==> src/rtl/uart_rx_packetizer_if.sv <==
// Byte-stream bundle: uart_wrapper RX FIFO side, validated payload stream side, and frame status.
// The packetizer uses the slave modport; the FIFO/consumer environment uses master.
interface uart_rx_packetizer_if #(
    parameter int DATA_BITS = 8
);
    logic                 rx_empty;
    logic [DATA_BITS-1:0] rd_data;
    logic                 rx_err;
    logic                 rd_uart;
    logic [DATA_BITS-1:0] pkt_data;
    logic                 pkt_valid;
    logic                 pkt_last;
    logic                 pkt_ready;
    logic                 pkt_good;
    logic                 pkt_bad;
    logic [1:0]           err_code;
    logic [15:0]          good_cnt;
    logic [15:0]          bad_cnt;

    modport slave (
        input  rx_empty, rd_data, rx_err, pkt_ready,
        output rd_uart, pkt_data, pkt_valid, pkt_last, pkt_good, pkt_bad, err_code, good_cnt, bad_cnt
    );

    modport master (
        output rx_empty, rd_data, rx_err, pkt_ready,
        input  rd_uart, pkt_data, pkt_valid, pkt_last, pkt_good, pkt_bad, err_code, good_cnt, bad_cnt
    );
endinterface

==> src/rtl/uart_rx_packetizer.sv <==
// Pops bytes from the uart_wrapper RX FIFO, frames SYNC/LEN/payload/CHK, and streams out only
// checksum-valid payloads. Optional inter-byte timeout is enabled by defining PKT_TIMEOUT_EN.
module uart_rx_packetizer #(
    parameter int                   DATA_BITS      = 8,
    parameter int                   MAX_LEN        = 16,
    parameter logic [DATA_BITS-1:0] SYNC_BYTE      = 8'hA5,
    parameter int                   TIMEOUT_CYCLES = 100000
) (
    input  logic                 clk,
    input  logic                 reset,
    uart_rx_packetizer_if.slave  bus
);

    localparam int DEPTH = (MAX_LEN < 2) ? 2 : MAX_LEN;
    localparam int IW    = $clog2(DEPTH);
    localparam int LW    = $clog2(MAX_LEN + 1);

    localparam logic [1:0] ERR_RX  = 2'b00;
    localparam logic [1:0] ERR_LEN = 2'b01;
    localparam logic [1:0] ERR_CHK = 2'b10;
    localparam logic [1:0] ERR_TMO = 2'b11;

    typedef enum logic [2:0] {
        ST_HUNT    = 3'd0,
        ST_LEN     = 3'd1,
        ST_PAYLOAD = 3'd2,
        ST_CHK     = 3'd3,
        ST_EMIT    = 3'd4
    } state_t;

    state_t               state_q, state_d;
    logic [LW-1:0]        len_q, len_d;
    logic [LW-1:0]        idx_q, idx_d;
    logic [LW-1:0]        rd_idx_q, rd_idx_d;
    logic [DATA_BITS-1:0] chk_q, chk_d;
    logic [DATA_BITS-1:0] pkt_data_q, pkt_data_d;
    logic                 pkt_valid_q, pkt_valid_d;
    logic                 pkt_last_q, pkt_last_d;
    logic                 pkt_good_q, pkt_good_d;
    logic                 pkt_bad_q, pkt_bad_d;
    logic [1:0]           err_code_q, err_code_d;
    logic [15:0]          good_cnt_q, good_cnt_d;
    logic [15:0]          bad_cnt_q, bad_cnt_d;
    logic [DATA_BITS-1:0] mem_q [DEPTH];

    logic                 pop_s;
    logic                 in_frame_s;
    logic                 len_bad_s;
    logic                 timeout_s;
    logic                 bad_s;
    logic [1:0]           bad_code_s;
    logic                 mem_we_s;
    logic [LW-1:0]        len_m1_s;
    logic [LW-1:0]        rd_nxt_s;

    // FWFT FIFO: the head byte is consumed in the same cycle rd_uart is high; EMIT never pops.
    always_comb begin
        in_frame_s = (state_q == ST_LEN) || (state_q == ST_PAYLOAD) || (state_q == ST_CHK);
        pop_s      = reset && !bus.rx_empty && (in_frame_s || (state_q == ST_HUNT));
        len_bad_s  = (bus.rd_data == {DATA_BITS{1'b0}}) || (32'(bus.rd_data) > 32'(MAX_LEN));
        len_m1_s   = len_q - LW'(1);
        rd_nxt_s   = rd_idx_q + LW'(1);
    end

`ifdef PKT_TIMEOUT_EN
    localparam int TW = $clog2(TIMEOUT_CYCLES + 1);

    logic [TW-1:0] timer_q, timer_d;

    // Inter-byte timer: counts idle cycles only while a frame is partially received.
    always_comb begin
        timer_d   = timer_q;
        timeout_s = 1'b0;
        if (pop_s || !in_frame_s) begin
            timer_d = {TW{1'b0}};
        end else if (timer_q == TW'(TIMEOUT_CYCLES - 1)) begin
            timer_d   = {TW{1'b0}};
            timeout_s = 1'b1;
        end else begin
            timer_d = timer_q + TW'(1);
        end
    end

    // Timer register.
    always_ff @(posedge clk or negedge reset) begin
        if (!reset) begin
            timer_q <= {TW{1'b0}};
        end else begin
            timer_q <= timer_d;
        end
    end
`else
    // Without the timer a partial frame waits indefinitely for its next byte.
    always_comb begin
        timeout_s = 1'b0;
    end
`endif

    // Frame parser / emitter next-state and registered-output logic.
    always_comb begin
        state_d     = state_q;
        len_d       = len_q;
        idx_d       = idx_q;
        chk_d       = chk_q;
        rd_idx_d    = rd_idx_q;
        pkt_data_d  = pkt_data_q;
        pkt_valid_d = pkt_valid_q;
        pkt_last_d  = pkt_last_q;
        pkt_good_d  = 1'b0;
        bad_s       = 1'b0;
        bad_code_s  = ERR_RX;
        mem_we_s    = 1'b0;
        case (state_q)
            ST_HUNT: begin
                if (pop_s && !bus.rx_err && (bus.rd_data == SYNC_BYTE)) begin
                    state_d = ST_LEN;
                end else begin
                    state_d = ST_HUNT;
                end
            end
            ST_LEN: begin
                if (pop_s) begin
                    if (bus.rx_err) begin
                        bad_s      = 1'b1;
                        bad_code_s = ERR_RX;
                        state_d    = ST_HUNT;
                    end else if (len_bad_s) begin
                        bad_s      = 1'b1;
                        bad_code_s = ERR_LEN;
                        state_d    = ST_HUNT;
                    end else begin
                        len_d   = bus.rd_data[LW-1:0];
                        chk_d   = bus.rd_data;
                        idx_d   = {LW{1'b0}};
                        state_d = ST_PAYLOAD;
                    end
                end else if (timeout_s) begin
                    bad_s      = 1'b1;
                    bad_code_s = ERR_TMO;
                    state_d    = ST_HUNT;
                end else begin
                    state_d = ST_LEN;
                end
            end
            ST_PAYLOAD: begin
                if (pop_s) begin
                    if (bus.rx_err) begin
                        bad_s      = 1'b1;
                        bad_code_s = ERR_RX;
                        state_d    = ST_HUNT;
                    end else begin
                        mem_we_s = 1'b1;
                        chk_d    = chk_q ^ bus.rd_data;
                        idx_d    = idx_q + LW'(1);
                        if (idx_q == len_m1_s) begin
                            state_d = ST_CHK;
                        end else begin
                            state_d = ST_PAYLOAD;
                        end
                    end
                end else if (timeout_s) begin
                    bad_s      = 1'b1;
                    bad_code_s = ERR_TMO;
                    state_d    = ST_HUNT;
                end else begin
                    state_d = ST_PAYLOAD;
                end
            end
            ST_CHK: begin
                if (pop_s) begin
                    if (bus.rx_err) begin
                        bad_s      = 1'b1;
                        bad_code_s = ERR_RX;
                        state_d    = ST_HUNT;
                    end else if (bus.rd_data == chk_q) begin
                        pkt_good_d = 1'b1;
                        rd_idx_d   = {LW{1'b0}};
                        state_d    = ST_EMIT;
                    end else begin
                        bad_s      = 1'b1;
                        bad_code_s = ERR_CHK;
                        state_d    = ST_HUNT;
                    end
                end else if (timeout_s) begin
                    bad_s      = 1'b1;
                    bad_code_s = ERR_TMO;
                    state_d    = ST_HUNT;
                end else begin
                    state_d = ST_CHK;
                end
            end
            ST_EMIT: begin
                // First cycle after pkt_good loads byte 0; afterwards advance only on transfer.
                if (!pkt_valid_q) begin
                    pkt_valid_d = 1'b1;
                    pkt_data_d  = mem_q[rd_idx_q[IW-1:0]];
                    pkt_last_d  = (rd_idx_q == len_m1_s);
                end else if (bus.pkt_ready) begin
                    if (pkt_last_q) begin
                        pkt_valid_d = 1'b0;
                        pkt_last_d  = 1'b0;
                        state_d     = ST_HUNT;
                    end else begin
                        rd_idx_d   = rd_nxt_s;
                        pkt_data_d = mem_q[rd_nxt_s[IW-1:0]];
                        pkt_last_d = (rd_nxt_s == len_m1_s);
                    end
                end else begin
                    pkt_valid_d = 1'b1;
                end
            end
            default: begin
                state_d     = ST_HUNT;
                pkt_valid_d = 1'b0;
                pkt_last_d  = 1'b0;
            end
        endcase

        pkt_bad_d  = bad_s;
        err_code_d = bad_s ? bad_code_s : err_code_q;
        good_cnt_d = (pkt_good_d && (good_cnt_q != 16'hFFFF)) ? (good_cnt_q + 16'd1) : good_cnt_q;
        bad_cnt_d  = (pkt_bad_d && (bad_cnt_q != 16'hFFFF)) ? (bad_cnt_q + 16'd1) : bad_cnt_q;
    end

    // State, control and output registers.
    always_ff @(posedge clk or negedge reset) begin
        if (!reset) begin
            state_q     <= ST_HUNT;
            len_q       <= {LW{1'b0}};
            idx_q       <= {LW{1'b0}};
            rd_idx_q    <= {LW{1'b0}};
            chk_q       <= {DATA_BITS{1'b0}};
            pkt_data_q  <= {DATA_BITS{1'b0}};
            pkt_valid_q <= 1'b0;
            pkt_last_q  <= 1'b0;
            pkt_good_q  <= 1'b0;
            pkt_bad_q   <= 1'b0;
            err_code_q  <= 2'b00;
            good_cnt_q  <= 16'd0;
            bad_cnt_q   <= 16'd0;
        end else begin
            state_q     <= state_d;
            len_q       <= len_d;
            idx_q       <= idx_d;
            rd_idx_q    <= rd_idx_d;
            chk_q       <= chk_d;
            pkt_data_q  <= pkt_data_d;
            pkt_valid_q <= pkt_valid_d;
            pkt_last_q  <= pkt_last_d;
            pkt_good_q  <= pkt_good_d;
            pkt_bad_q   <= pkt_bad_d;
            err_code_q  <= err_code_d;
            good_cnt_q  <= good_cnt_d;
            bad_cnt_q   <= bad_cnt_d;
        end
    end

    // Payload buffer; contents are meaningless until a frame has been parsed, so no reset.
    always_ff @(posedge clk) begin
        if (mem_we_s) begin
            mem_q[idx_q[IW-1:0]] <= bus.rd_data;
        end
    end

    assign bus.rd_uart   = pop_s;
    assign bus.pkt_data  = pkt_data_q;
    assign bus.pkt_valid = pkt_valid_q;
    assign bus.pkt_last  = pkt_last_q;
    assign bus.pkt_good  = pkt_good_q;
    assign bus.pkt_bad   = pkt_bad_q;
    assign bus.err_code  = err_code_q;
    assign bus.good_cnt  = good_cnt_q;
    assign bus.bad_cnt   = bad_cnt_q;

endmodule

==> src/flat_wrapper.sv <==
// flat-port wrapper written by rule: the top's interface ports become plain ports
module uart_rx_packetizer_flat 
#(
    parameter int                   DATA_BITS      = 8,
    parameter int                   MAX_LEN        = 16,
    parameter logic [DATA_BITS-1:0] SYNC_BYTE      = 8'hA5,
    parameter int                   TIMEOUT_CYCLES = 100000
)
  (clk, reset, bus_rx_empty, bus_rd_data, bus_rx_err, bus_pkt_ready, bus_rd_uart, bus_pkt_data, bus_pkt_valid, bus_pkt_last, bus_pkt_good, bus_pkt_bad, bus_err_code, bus_good_cnt, bus_bad_cnt);
  uart_rx_packetizer_if #(.DATA_BITS(DATA_BITS)) bus_i ();
  input  logic clk;
  input  logic reset;
  input wire logic [$bits(bus_i.rx_empty)-1:0] bus_rx_empty;
  input wire logic [$bits(bus_i.rd_data)-1:0] bus_rd_data;
  input wire logic [$bits(bus_i.rx_err)-1:0] bus_rx_err;
  input wire logic [$bits(bus_i.pkt_ready)-1:0] bus_pkt_ready;
  output wire logic [$bits(bus_i.rd_uart)-1:0] bus_rd_uart;
  output wire logic [$bits(bus_i.pkt_data)-1:0] bus_pkt_data;
  output wire logic [$bits(bus_i.pkt_valid)-1:0] bus_pkt_valid;
  output wire logic [$bits(bus_i.pkt_last)-1:0] bus_pkt_last;
  output wire logic [$bits(bus_i.pkt_good)-1:0] bus_pkt_good;
  output wire logic [$bits(bus_i.pkt_bad)-1:0] bus_pkt_bad;
  output wire logic [$bits(bus_i.err_code)-1:0] bus_err_code;
  output wire logic [$bits(bus_i.good_cnt)-1:0] bus_good_cnt;
  output wire logic [$bits(bus_i.bad_cnt)-1:0] bus_bad_cnt;
  assign bus_i.rx_empty = bus_rx_empty;
  assign bus_i.rd_data = bus_rd_data;
  assign bus_i.rx_err = bus_rx_err;
  assign bus_i.pkt_ready = bus_pkt_ready;
  assign bus_rd_uart = bus_i.rd_uart;
  assign bus_pkt_data = bus_i.pkt_data;
  assign bus_pkt_valid = bus_i.pkt_valid;
  assign bus_pkt_last = bus_i.pkt_last;
  assign bus_pkt_good = bus_i.pkt_good;
  assign bus_pkt_bad = bus_i.pkt_bad;
  assign bus_err_code = bus_i.err_code;
  assign bus_good_cnt = bus_i.good_cnt;
  assign bus_bad_cnt = bus_i.bad_cnt;
  uart_rx_packetizer #(.DATA_BITS(DATA_BITS), .MAX_LEN(MAX_LEN), .SYNC_BYTE(SYNC_BYTE), .TIMEOUT_CYCLES(TIMEOUT_CYCLES)) u_core (.clk(clk), .reset(reset), .bus(bus_i));
endmodule
==> config.mk <==
export PLATFORM = ihp-sg13g2
export DESIGN_NAME = uart_rx_packetizer_flat
export DESIGN_NICKNAME = d
export VERILOG_FILES = /design/src/rtl/uart_rx_packetizer_if.sv /design/src/rtl/uart_rx_packetizer.sv /design/src/flat_wrapper.sv
export SDC_FILE = /design/constraint.sdc
export NUM_CORES = 1
export LEC_CHECK = 0
export BUFFER_PORTS_ARGS = -buffer_cell sg13g2_buf_4
export CORE_MARGIN = 20
export CORE_UTILIZATION = 50
export DETAILED_ROUTE_END_ITERATION = 8
export PLACE_DENSITY = 0.66
export REMOVE_ABC_BUFFERS = 1
export SYNTH_ARGS = -nofsm -noshare
export SYNTH_HDL_FRONTEND = slang
export SYNTH_SLANG_ARGS = --single-unit
==> constraint.sdc <==
create_clock -name clk -period 2.1 [get_ports clk]
set_input_delay 0.42 -clock clk [delete_from_list [all_inputs] [get_ports clk]]
set_output_delay 0.42 -clock clk [all_outputs]
set_load 0.01 [all_outputs]
Word level (Yosys, flattened, before mapping)
Memories as Yosys holds them, arrays and structs flattened.
Cells that the tools add are included.
Operators by class
  add/sub/neg operators: 5
  bitwise logic cells: 4
  $lt $le $gt $ge: 1
  reductions and logical operators: 23
  eq/ne operators: 26
  muxes and demuxes: 69
Operators by type and width (count)
  8-bit 2-to-1 mux: 8
  5-bit 2-to-1 mux: 11
  16-bit by 1-bit adder with 16-bit output, second input constant: 2
  16-bit inequality test, second input constant: 2
  3-bit 2-to-1 mux: 10
  1-bit 2-to-1 mux: 26
  5-bit case mux with 2 select lines: 2
  2-bit inequality test, second input constant: 9
  8-bit case mux with 2 select lines: 1
  5-bit == test: 3
  3-bit case mux with 5 select lines: 1
  2-bit 2-to-1 mux: 6
  5-bit by 1-bit adder with 5-bit output, second input constant: 2
  2-bit by 1-bit inequality test with 1-bit output, second input constant: 5
  8-bit == test: 1
  8-bit == test, second input constant: 1
  8-bit by 5-bit > comparator with 1-bit output, second input constant: 1
  8-bit zero test: 1
  8-bit XOR: 1
  7-bit AND reduction: 1
  3-bit by 2-bit == test with 1-bit output, second input constant: 2
  1-bit logical AND: 6
  3-bit AND reduction: 2
  6-bit AND reduction: 1
  15 further kinds: 23
Storage, ports and cells
  logic and storage cells: 142
  RAM bits: 128
  memories kept: 1
  bits in registers: 72
Memories
  u_core.mem_q: words 16, width 8, rd ports 2, clocked after memory_dff 0, wr ports 1, RTL line uart_rx_packetizer.sv:44  | logic [DATA_BITS-1:0] mem_q [DEPTH];

Depth between registers and ports, before layout
Gate-level depths: netlist of run 1.
  depth in word-level cells: 9
  mapped depth: 9

Worst setup path before layout of run 1
OpenSTA, ideal clock, no wires.
  path kind: input port to flip-flop
  start point: in bus_rx_empty
  end point: reg u_core.good_cnt_q[9], in the netlist u_core.bus.good_cnt[9]
  buffers on the path: 3
  setup slack: 0.572 ns
  data arrival time: 1.404 ns
  stages on the path: 9
  cell sequence: nand2b_1 -> buf_2 -> nand2b_2 -> nor4_2 -> and2_1 -> buf_8 -> buf_16 -> nand3_1 -> xnor2_1
On the way
  longest elaborated chain between the ends: 6
RTL lines
  start: declaration: RTL line flat_wrapper.sv:13  | input wire logic [$bits(bus_i.rx_empty)-1:0] bus_rx_empty;
  1-bit zero test: RTL line uart_rx_packetizer.sv:59  | pop_s = reset && !bus.rx_empty && (in_frame_s || (state_q == ST_HUNT));
  1-bit logical AND (2 in a row): RTL line uart_rx_packetizer.sv:59
  1-bit 2-to-1 mux: RTL line uart_rx_packetizer.sv:170  | if (pop_s) begin
  1-bit 2-to-1 mux: RTL line uart_rx_packetizer.sv:113  | case (state_q)
  via u_core.pkt_good_d: RTL line uart_rx_packetizer.sv:39  | logic pkt_good_q, pkt_good_d;
  1-bit logical AND: RTL line uart_rx_packetizer.sv:221  | good_cnt_d = (pkt_good_d && (good_cnt_q != 16'hFFFF)) ? (good_cnt_q + 16'd1) : good_cnt_q;
  end signal: assignment: RTL line uart_rx_packetizer.sv:253  | good_cnt_q <= good_cnt_d;
  end: declaration: RTL line uart_rx_packetizer.sv:42  | logic [15:0] good_cnt_q, good_cnt_d;
The timed path passes the listed nets, and every way through them passes these cells.
A chain may end at the register's enable or synchronous reset.

Worst setup path after layout of run 1
  start point: reg u_core.rd_idx_q[1]
  end point: reg u_core.pkt_data_q[5], in the netlist u_core.bus.pkt_data[5]
On the way
  longest elaborated chain between the ends: 5
RTL lines
  start: declaration: RTL line uart_rx_packetizer.sv:34  | logic [LW-1:0] rd_idx_q, rd_idx_d;
  start signal: assignment: RTL line uart_rx_packetizer.sv:231  | rd_idx_q <= {LW{1'b0}};
  start signal: assignment: RTL line uart_rx_packetizer.sv:245  | rd_idx_q <= rd_idx_d;
  5-bit by 1-bit adder with 5-bit output: RTL line uart_rx_packetizer.sv:62  | rd_nxt_s = rd_idx_q + LW'(1);
  memory 16 x 8 bit *
  8-bit 2-to-1 mux: RTL line uart_rx_packetizer.sv:199  | if (pkt_last_q) begin
  8-bit 2-to-1 mux: RTL line uart_rx_packetizer.sv:198  | end else if (bus.pkt_ready) begin
  8-bit 2-to-1 mux *: RTL line uart_rx_packetizer.sv:194  | if (!pkt_valid_q) begin
  end signal: assignment: RTL line uart_rx_packetizer.sv:233  | pkt_data_q <= {DATA_BITS{1'b0}};
  end signal: assignment: RTL line uart_rx_packetizer.sv:247  | pkt_data_q <= pkt_data_d;
  end: declaration: RTL line uart_rx_packetizer.sv:36  | logic [DATA_BITS-1:0] pkt_data_q, pkt_data_d;
Mark *: on every way between the ends. The rest lies on a longest branch, timed or not. The select of a mux whose other input is x is not followed.

==> results.cfg, run 1 <==
[outcome]
run_status = finished, violations left
violations = fanout limit

[setup_path]
crit_chain = buf_2 > buf_1 > buf_1 > mux4_1 > mux4_1 > nor2_1 > nor3_1
slowest_stage = dfrbpq_1
critPathKind = reg2reg
timing.rr.end = u_core.bus.pkt_data[5]
reg2regPathDepth = 7
cp_data_required_time_ns = 2.35
crit_arrival_ns = 1.95
worstReg2RegStart = u_core.rd_idx_q[1]
setup.worst_path.start_class = flop
cp_max_fo = 8
worstSetupEndpointType = flop
reg2reg_slack_ns = 0.41
crit_path_max_incr_delay_ns = 0.30

[floorplanning]
core_um2 = 38310
rows = 51
die-area_um2 = 57160
die_y_um = 239.1
die_width_um = 239.1
start_util_pct = 51.72
pin_count = 60
tap_cells = 0

[place]
hpwl_mm = 28.42
dpl_cell_area_um2 = 21620
dp_slack_ns = 0.2473
numPortBuffers = 59
gp_congestion = 0.4934

[clock_tree]
cts.path.max_buffers = 3
cts_resized = 0
cts_num_sinks = 200
postCtsHoldBufs = 0
post-cts-setup-buffer-count = 0
tritoncts = done
htreeDepth = 5
insertion_delay_ns = 0.38
path_clk_slew_ns = 0.03
cts-root-buf = buf_8
cts_made_buffers = 49

[timing]
grt_setup_unrepaired = false
maxSlewViolCount = 0
drv_fanout = 1
fmax_mhz = 590.8
fin_skew_ns = 0.006451
max-slew-margin-rel_pct = 80.32
fin_crit_sh_pct = 80.59
setup_ws_ns = 0.4075
setup_viol = 0
whs_ns = 0.2439
worst_pin_slew_ns = 0.4934
finalHoldViolations = 0
fin_crit_ns = 1.692

[power]
p_leak_nw = 1099
ir_worst_vdd_uv = 11800
powerDensity_nw_per_um2 = 398.9

[global_route]
antenna_found_initial = 0
grt_pass1_vias = 8119
grt_usage_pct = 8.762
grt_pass1_wl_mm = 58.16
overflow = 0
grt_max_degree = 17

[finish]
multi_input_area_um2 = 9116
fin_area_um2 = 23160
fin_nets = 1206
utilization_pct = 60.47
area_delta_synth_final_pct = 16.90
n_antenna_cell = 0
n_fill_cell = 1879
drive_gt1_share_pct = 11.43
seq_area_um2 = 9798

[logic_synthesis]
synth_top_area_share_pct = 49.45
postSynthAreaPerCell_um2 = 21.10
synth_area_leaders = dfrbpq_1 49%, mux2_1 16%, mux4_1 9.6%
yosysWarnings = 1
ys_ff_latch = 200
netlist_area_um2 = 19820
synth_cells = 939
synth_top_area_cell = dfrbpq_1
synthDistinctLibCells = 37
synthFlopType = dfrbpq_1
seq_area_frac_synth_pct = 49.45

[route]
dr.pass1.iters = 4
antenna_left = 0
routed_wl_mm = 38.03
vias_per_cell = 6.333
wl_per_cell_um = 31.72
drc = 0
vias = 7593
initialDrtViolationCount = 401

[worst_hold_path]
hold_class = in2async

[run]
maxCapViolCount = 0
[state kept, by name (all words and copies together) (netlist names), 5 cells and up]
name	cells
u_core.len_q	5
u_core.rd_idx_q	5
u_core.bus.good_cnt	16
u_core.mem_q	128
u_core.bus.bad_cnt	16
u_core.idx_q	5
u_core.bus.pkt_data	8
u_core.chk_q	8
[cell usage in the layout, fill, tap and decap left out, types with 9 or more instances in the layout]
master,synthesis,routed
nor4_1,9,9
nand4_1,16,16
buf_2,36,19
a22oi_1,11,11
nand3_1,25,25
buf_8,1,33
nand2b_1,16,16
nor3_1,21,21
tiehi,1,128
buf_16,1,16
nor2b_1,9,9
nand2_1,70,70
a21oi_1,25,25
a221oi_1,10,10
xor2_1,19,19
nor2_1,40,40
dfrbpq_1,200,200
and2_1,18,18
mux4_1,50,50
buf_1,47,85
o21ai_1,41,41
buf_4,3,60
mux2_1,172,172
inv_1,21,29
xnor2_1,38,38
[logic make-up (layout without fill, tap and decap cells)]
family,Yosys count,count (layout),synth area share [%]
compound gates,94,94,4.814
other cells,1,128,0.03663
mux,222,222,25.36
buf+inv,109,242,4.514
xor+xnor,57,57,4.176
simple gates,256,256,11.65
flops,200,200,49.45
[report_power, final]
group	switching, mW	internal [mW]
clock network	1.20	2.27
logic	0.185	0.178
registers	0.0761	5.32
total	1.46	7.78
[area by class of cell]
cell class / instances / share of cell area, %
sequential: 200 / 42.30
inverter: 21 / 0.4935
tie: 128 / 4.010
clock inverter: 8 / 0.1880
timing repair buffer: 164 / 7.167
multi-input combinational: 629 / 39.35
clock buffer: 49 / 6.493
[worst max-delay path, delay by kind of cell, from the launching register on]
family        cells  cell delay (ns)
buf+inv           3             0.65
mux               2             0.49
simple gates      2             0.13
flops             1             0.30
[synth_stat cells (16+ instances only)]
master,count
xnor2_1,38
dfrbpq_1,200
and2_1,18
nand2_1,70
nor2_1,40
nand4_1,16
nor3_1,21
o21ai_1,41
buf_1,47
inv_1,21
a21oi_1,25
buf_2,36
nand3_1,25
mux4_1,50
xor2_1,19
nand2b_1,16
mux2_1,172
[routing by layer]
layer | vias to the layer above | share of wire, % | GRT usage [%] | wire, um
Metal2 | 3524 | 50 | 20.26 | 18890
Metal3 | 112 | 49 | 15.27 | 18500
Metal5 | - | 0.021 | 0 | 8
Metal4 | 4 | 1.7 | 0 | 632
Metal1 | 3953 | - | - | -
[worst max-delay path by stage]
stage	from	endpoint	slack [ns]	cells after the start
final	u_core.rd_idx_q[1]	u_core.bus.pkt_data[5]	0.41	7
after global routing	u_core.rd_idx_q[1]	u_core.bus.pkt_data[5]	0.33	7
after CTS	u_core.rd_idx_q[1]	u_core.bus.pkt_data[5]	0.44	7
after detailed placement	bus_rd_data[7]	u_core.bus.good_cnt[5]	0.25	8
after global placement	bus_rd_data[0]	u_core.bus.good_cnt[5]	0.25	8
after floorplan	u_core.rd_idx_q[1]	u_core.bus.pkt_data[2]	-0.58	6
[stage by stage]
step	setup TNS, ns	instances	total power, mW
3_3_place_gp	0	1142	5.805
3_5_place_dp	0	1142	5.809
5_1_grt	0	1199	9.460
2_1_floorplan	-5.251	978	5.640
6_report	0	1199	9.240
4_1_cts	0	1199	9.262
Power figures use the tool's default switching activity.
==> inputs of run 2 (changes only) <==
- PLACE_DENSITY: 0.66 -> 0.69
- clock period: 2.1 -> 1.5 ns (I/O delays scaled with it)
==> results.cfg, run 2 (same netlist as run 1, synthesis figures left out) <==
[floorplanning]
die_y_um = 239.1
die-area_um2 = 57160
die_width_um = 239.1
rows = 51
pin_count = 60
tap_cells = 0
core_um2 = 38310
start_util_pct = 51.72

[power]
powerDensity_nw_per_um2 = 541.4
p_leak_nw = 1066
sw_frac_of_total_pct = 15.69
power_switching_mw = 2.028
internal_power_mw = 10.90
comb_power_share_pct = 4.1
clockPowerShare_pct = 37.4
seqPwrFrac_pct = 58.5
ir_worst_vdd_uv = 13120

[route]
metal2Wirelength_mm = 19.20
wl_per_cell_um = 30.98
drc = 0
routed_wl_mm = 38.54
vias_per_cell = 6.295
vias = 7831
dr.pass1.iters = 4
wl_metal4_um = 827
initialDrtViolationCount = 346
antenna_left = 0
wl_metal3_mm = 18.50

[timing]
fmax_mhz = 701.8
fin_crit_ns = 1.425
max-slew-margin-rel_pct = 87.84
whs_ns = 0.1964
drv_fanout = 1
finalHoldViolations = 0
fin_skew_ns = 0.009998
setup_viol = 0
fin_crit_sh_pct = 95.00
maxSlewViolCount = 0
worst_pin_slew_ns = 0.3050

[worst_hold_path]
hold_class = in2reg
holdPathStages = 4

[clock_tree]
cts_num_sinks = 200
htreeDepth = 5
insertion_delay_ns = 0.38
cts_made_buffers = 49
cts.path.max_buffers = 3
postCtsHoldBufs = 0
cts-root-buf = buf_8
path_clk_slew_ns = 0.03
post-cts-setup-buffer-count = 0
tritoncts = done

[setup_path]
worstSetupEndpointType = flop
reg2regPathDepth = 7
cp_max_fo = 7
cp_data_required_time_ns = 1.74
crit_arrival_ns = 1.67
worst-path-buf-inv = 2
slowest_stage = dfrbpq_1
cp.depth = 7
setup.worst_path.start_class = flop
critPathKind = reg2reg
crit_path_max_incr_delay_ns = 0.33
crit_family = simple AND/OR/NAND/NOR gates
crit_chain = buf_1 > nand2_1 > nor2_1 > buf_1 > nor2_1 > a22oi_1 > a21oi_1

[run]
maxCapViolCount = 0

[outcome]
violations = fanout limit
run_status = finished, violations left

[global_route]
grt_pass1_wl_mm = 59.11
use_metal3_pct = 15.30
grt_util_metal4_pct = 0.06044
grt_max_degree = 17
antenna_found_initial = 0
grt_pass1_vias = 8240
overflow = 0
busiest_layer = Metal2
grt_usage_pct = 8.888
metal2_usage_pct = 20.74

[finish]
multi_input_area_um2 = 9125
n_fill_cell = 1851
fin_nets = 1251
final_common_cell = dfrbpq_1
layout_common_cells = 198 x dfrbpq_1, 172 x mux2_1, 128 x tiehi
largest_register_ff_count = 128
seq_area_um2 = 9801
drive_gt1_share_pct = 14.55
stdcell_count = 1244
n_antenna_cell = 0
area_delta_synth_final_pct = 20.51

[place]
gp_congestion = 0.5034
hpwl_mm = 28.90
dpl.cell_count = 1187
numPortBuffers = 59
## run 2: cell count changes in the layout (fill, tap and decap cells not counted)
cell / delta
buf_1: +6
dfrbpq_2: +2
or3_2: +1
nand2_1: -1
or3_1: -1
dfrbpq_1: -2
nand2_2: +1
nor2_2: +1
nor2_1: -1
buf_4: +16
buf_8: +15
buf_2: +8
## run 2: path summary, 6_finish.rpt
| kind | from | to | slack, ns |
|---|---|---|---|
| max | u_core.rd_idx_q[2] | u_core.bus.pkt_data[6] | 0.08 |
| min | bus_rd_data[3] | u_core.chk_q[3] | 0.20 |
| min in group asynchronous | reset | u_core.bus.bad_cnt[14] | 0.23 |
| max in group asynchronous | reset | u_core.bus.pkt_data[0] | 0.47 |
| min reg2reg | u_core.bus.good_cnt[5] | u_core.bus.good_cnt[5] | 0.29 |
| max reg2reg | u_core.rd_idx_q[2] | u_core.bus.pkt_data[6] | 0.08 |
## run 2: cell type report
class / count / share of cell area [%]
Sequential cell: 200 / 41.05
Multi-Input combinational cell: 629 / 38.21
Timing Repair Buffer: 209 / 9.893
Clock buffer: 49 / 6.299
Tie cell: 128 / 3.890
Inverter: 21 / 0.4787
Clock inverter: 8 / 0.1824
## run 2: power by group through the flow
stage	Combinational [mW]	Clock [mW]	Sequential, mW
after floorplan	0.294	0	7.60
after CTS	0.529	4.86	7.56
after global routing	0.584	5.08	7.57
after detailed placement	0.524	0	7.63
after global placement	0.519	0	7.62
final	0.532	4.83	7.56
## run 2: what timing repair did
item	4_1_cts	5_1_grt
resized for setup	1	8
hold endpoints to repair	0	0
endpoints found under the setup margin	1	9
gates cloned	0	0
## run 2: layer usage
layer   vias to the layer above  share of wire (%)
Metal5                        -              0.021
Metal4                        2                2.1
Metal3                      149                 48
Metal2                     3639                 50
Metal1                     4041                  -
## run 2: per-stage QoR
step | setup slack (ns) | utilization (%) | power [mW] | TNS [ns] | area [um2]
6_report | 0.07501 | 62.33 | 12.93 | 0 | 23880
5_1_grt | -0.002302 | 62.33 | 13.24 | -0.002302 | 23880
4_1_cts | 0.03144 | 62.27 | 12.95 | 0 | 23860
3_5_place_dp | -0.1034 | 58.22 | 8.151 | -3.864 | 22300
3_3_place_gp | -0.09703 | 58.22 | 8.142 | -2.899 | 22300
2_1_floorplan | -1.176 | - | 7.896 | -23.54 | 19960
## run 2: worst register-to-register path, delay by kind of cell (launching register included)
kind | cells | stage delay (ns)
compound gates | 2 | 0.16
buf+inv | 2 | 0.37
flops | 1 | 0.33
simple gates | 3 | 0.43
==> inputs of run 3 (changes only) <==
- REMOVE_ABC_BUFFERS: 1 -> unset
==> results.cfg, run 3 (same netlist as run 1, synthesis figures left out) <==
[outcome]
run_status = finished, violations left
violations = fanout limit

[timing]
fin_skew_ns = 0.01749
setup_ws_ns = 0.09559
maxSlewViolCount = 0
max-slew-margin-rel_pct = 87.35
drv_fanout = 1
fin_crit_sh_pct = 93.63
fmax_mhz = 712.0
grt_setup_unrepaired = false
setup_viol = 0
fin_crit_ns = 1.404
worst_pin_slew_ns = 0.3171
finalHoldViolations = 0

[global_route]
grt_util_metal4_pct = 0.1662
busiest_layer = Metal2
grt_max_degree = 17
grt_pass1_vias = 8231
overflow = 0
use_metal3_pct = 14.20
grt_usage_pct = 8.823
antenna_found_initial = 0
grt_pass1_wl_mm = 58.82
metal2_usage_pct = 21.75

[setup_path]
cp_data_required_time_ns = 1.76
cp_max_fo = 8
worst-path-buf-inv = 3
critPathKind = reg2reg
setup.worst_path.start_class = flop
crit_family = multiplexers
worstSetupEndpointType = flop
crit_chain = buf_2 > buf_4 > buf_2 > mux4_1 > mux4_1 > nand2b_1 > o21ai_1 > a21oi_1
crit_arrival_ns = 1.66
crit_path_max_incr_delay_ns = 0.26
slowest_stage = mux4_1

[finish]
layout_common_cells = 198 x dfrbpq_1, 172 x mux2_1, 128 x tiehi
area_delta_synth_final_pct = 21.42
fin_area_um2 = 24060
drive_gt1_share_pct = 14.34
final_common_cell = dfrbpq_1
largest_register_ff_count = 128
n_antenna_cell = 0
fin_nets = 1269

[power]
ir_worst_vdd_uv = 20140
powerDensity_nw_per_um2 = 536.4
p_leak_nw = 1056

[route]
initialDrtViolationCount = 429
routed_wl_mm = 38.10
dr.pass1.iters = 4
drc = 0
antenna_left = 0
vias = 7851
vias_per_cell = 6.221
wl_per_cell_um = 30.19

[clock_tree]
path_clk_slew_ns = 0.03
htreeDepth = 5
cts_num_sinks = 200
cts-root-buf = buf_8
insertion_delay_ns = 0.38
cts_made_buffers = 49
cts.path.max_buffers = 3
tritoncts = done

[worst_hold_path]
hold_class = in2reg

[place]
gp_congestion = 0.4825
dpl_cell_area_um2 = 22440
numPortBuffers = 59
hpwl_mm = 28.88
dp_slack_ns = -0.08943

[run]
maxCapViolCount = 0

[floorplanning]
pin_count = 60
tap_cells = 0
die_width_um = 239.1
die_y_um = 239.1
die-area_um2 = 57160
rows = 51
core_um2 = 38310
start_util_pct = 51.72
[run 3: worst reg2reg max path: stages, from the launching register on]
cell	delay [ns]
dfrbpq_2	0.23
buf_2	0.13
buf_4	0.14
buf_2	0.17
mux4_1	0.26
mux4_1	0.18
nand2b_1	0.09
o21ai_1	0.05
a21oi_1	0.05
[run 3: power by group]
part	internal (mW)	total, mW	switching [mW]
Clock	3.18	4.82	1.64
Sequential	7.46	7.57	0.111
Combinational	0.260	0.517	0.257
Total	10.9	12.9	2.01
[run 3: stage by stage]
step | utilization (%) | instances | power, mW | setup TNS [ns] | hold slack (ns)
3_5_place_dp | 58.58 | 1199 | 8.139 | -3.486 | 0.2848
5_1_grt | 62.80 | 1262 | 13.24 | 0 | 0.2233
3_3_place_gp | 58.58 | 1199 | 8.130 | -1.784 | 0.2804
2_1_floorplan | - | 1066 | 7.933 | 0 | 0.2805
6_report | 62.80 | 1262 | 12.91 | 0 | 0.2352
4_1_cts | 62.62 | 1256 | 12.95 | 0 | 0.2105
[run 3: layout make-up]
cell class | instances | area, um2
Fill cell | 1842 | 14250
Sequential cell | 200 | 9801
Multi-Input combinational cell | 629 | 9117
Timing Repair Buffer | 227 | 2549
Clock buffer | 49 | 1504
Tie cell | 128 | 929.0
Inverter | 21 | 114.3
Clock inverter | 8 | 43.55
[run 3: worst paths after layout]
check | startpoint | end | slack [ns] | depth (start not counted)
worst max register to register | u_core.rd_idx_q[1] | u_core.bus.pkt_data[7] | 0.1 | 8
max in group asynchronous | reset | u_core.bus.good_cnt[3] | 0.57 | 5
worst max-delay path | u_core.rd_idx_q[1] | u_core.bus.pkt_data[7] | 0.1 | 8
min in group asynchronous | reset | u_core.bus.err_code[1] | 0.44 | 3
worst min register to register | u_core.bus.good_cnt[5] | u_core.bus.good_cnt[5] | 0.29 | 1
worst min-delay path | bus_rd_data[0] | u_core.len_q[0] | 0.24 | 3
[run 3: timing repair]
| action | CTS | global route |
|---|---|---|
| setup endpoints to repair | 0 | 18 |
| hold buffers | 0 | 0 |
| setup buffers | 0 | 6 |
| resized for setup | 0 | 5 |
[run 3: layer usage]
metal	part of all wire, %	wire [um]	vias up
Metal4	2.4	931	6
Metal5	0.23	89	-
Metal3	44	16950	129
Metal1	-	-	4081
Metal2	53	20130	3635
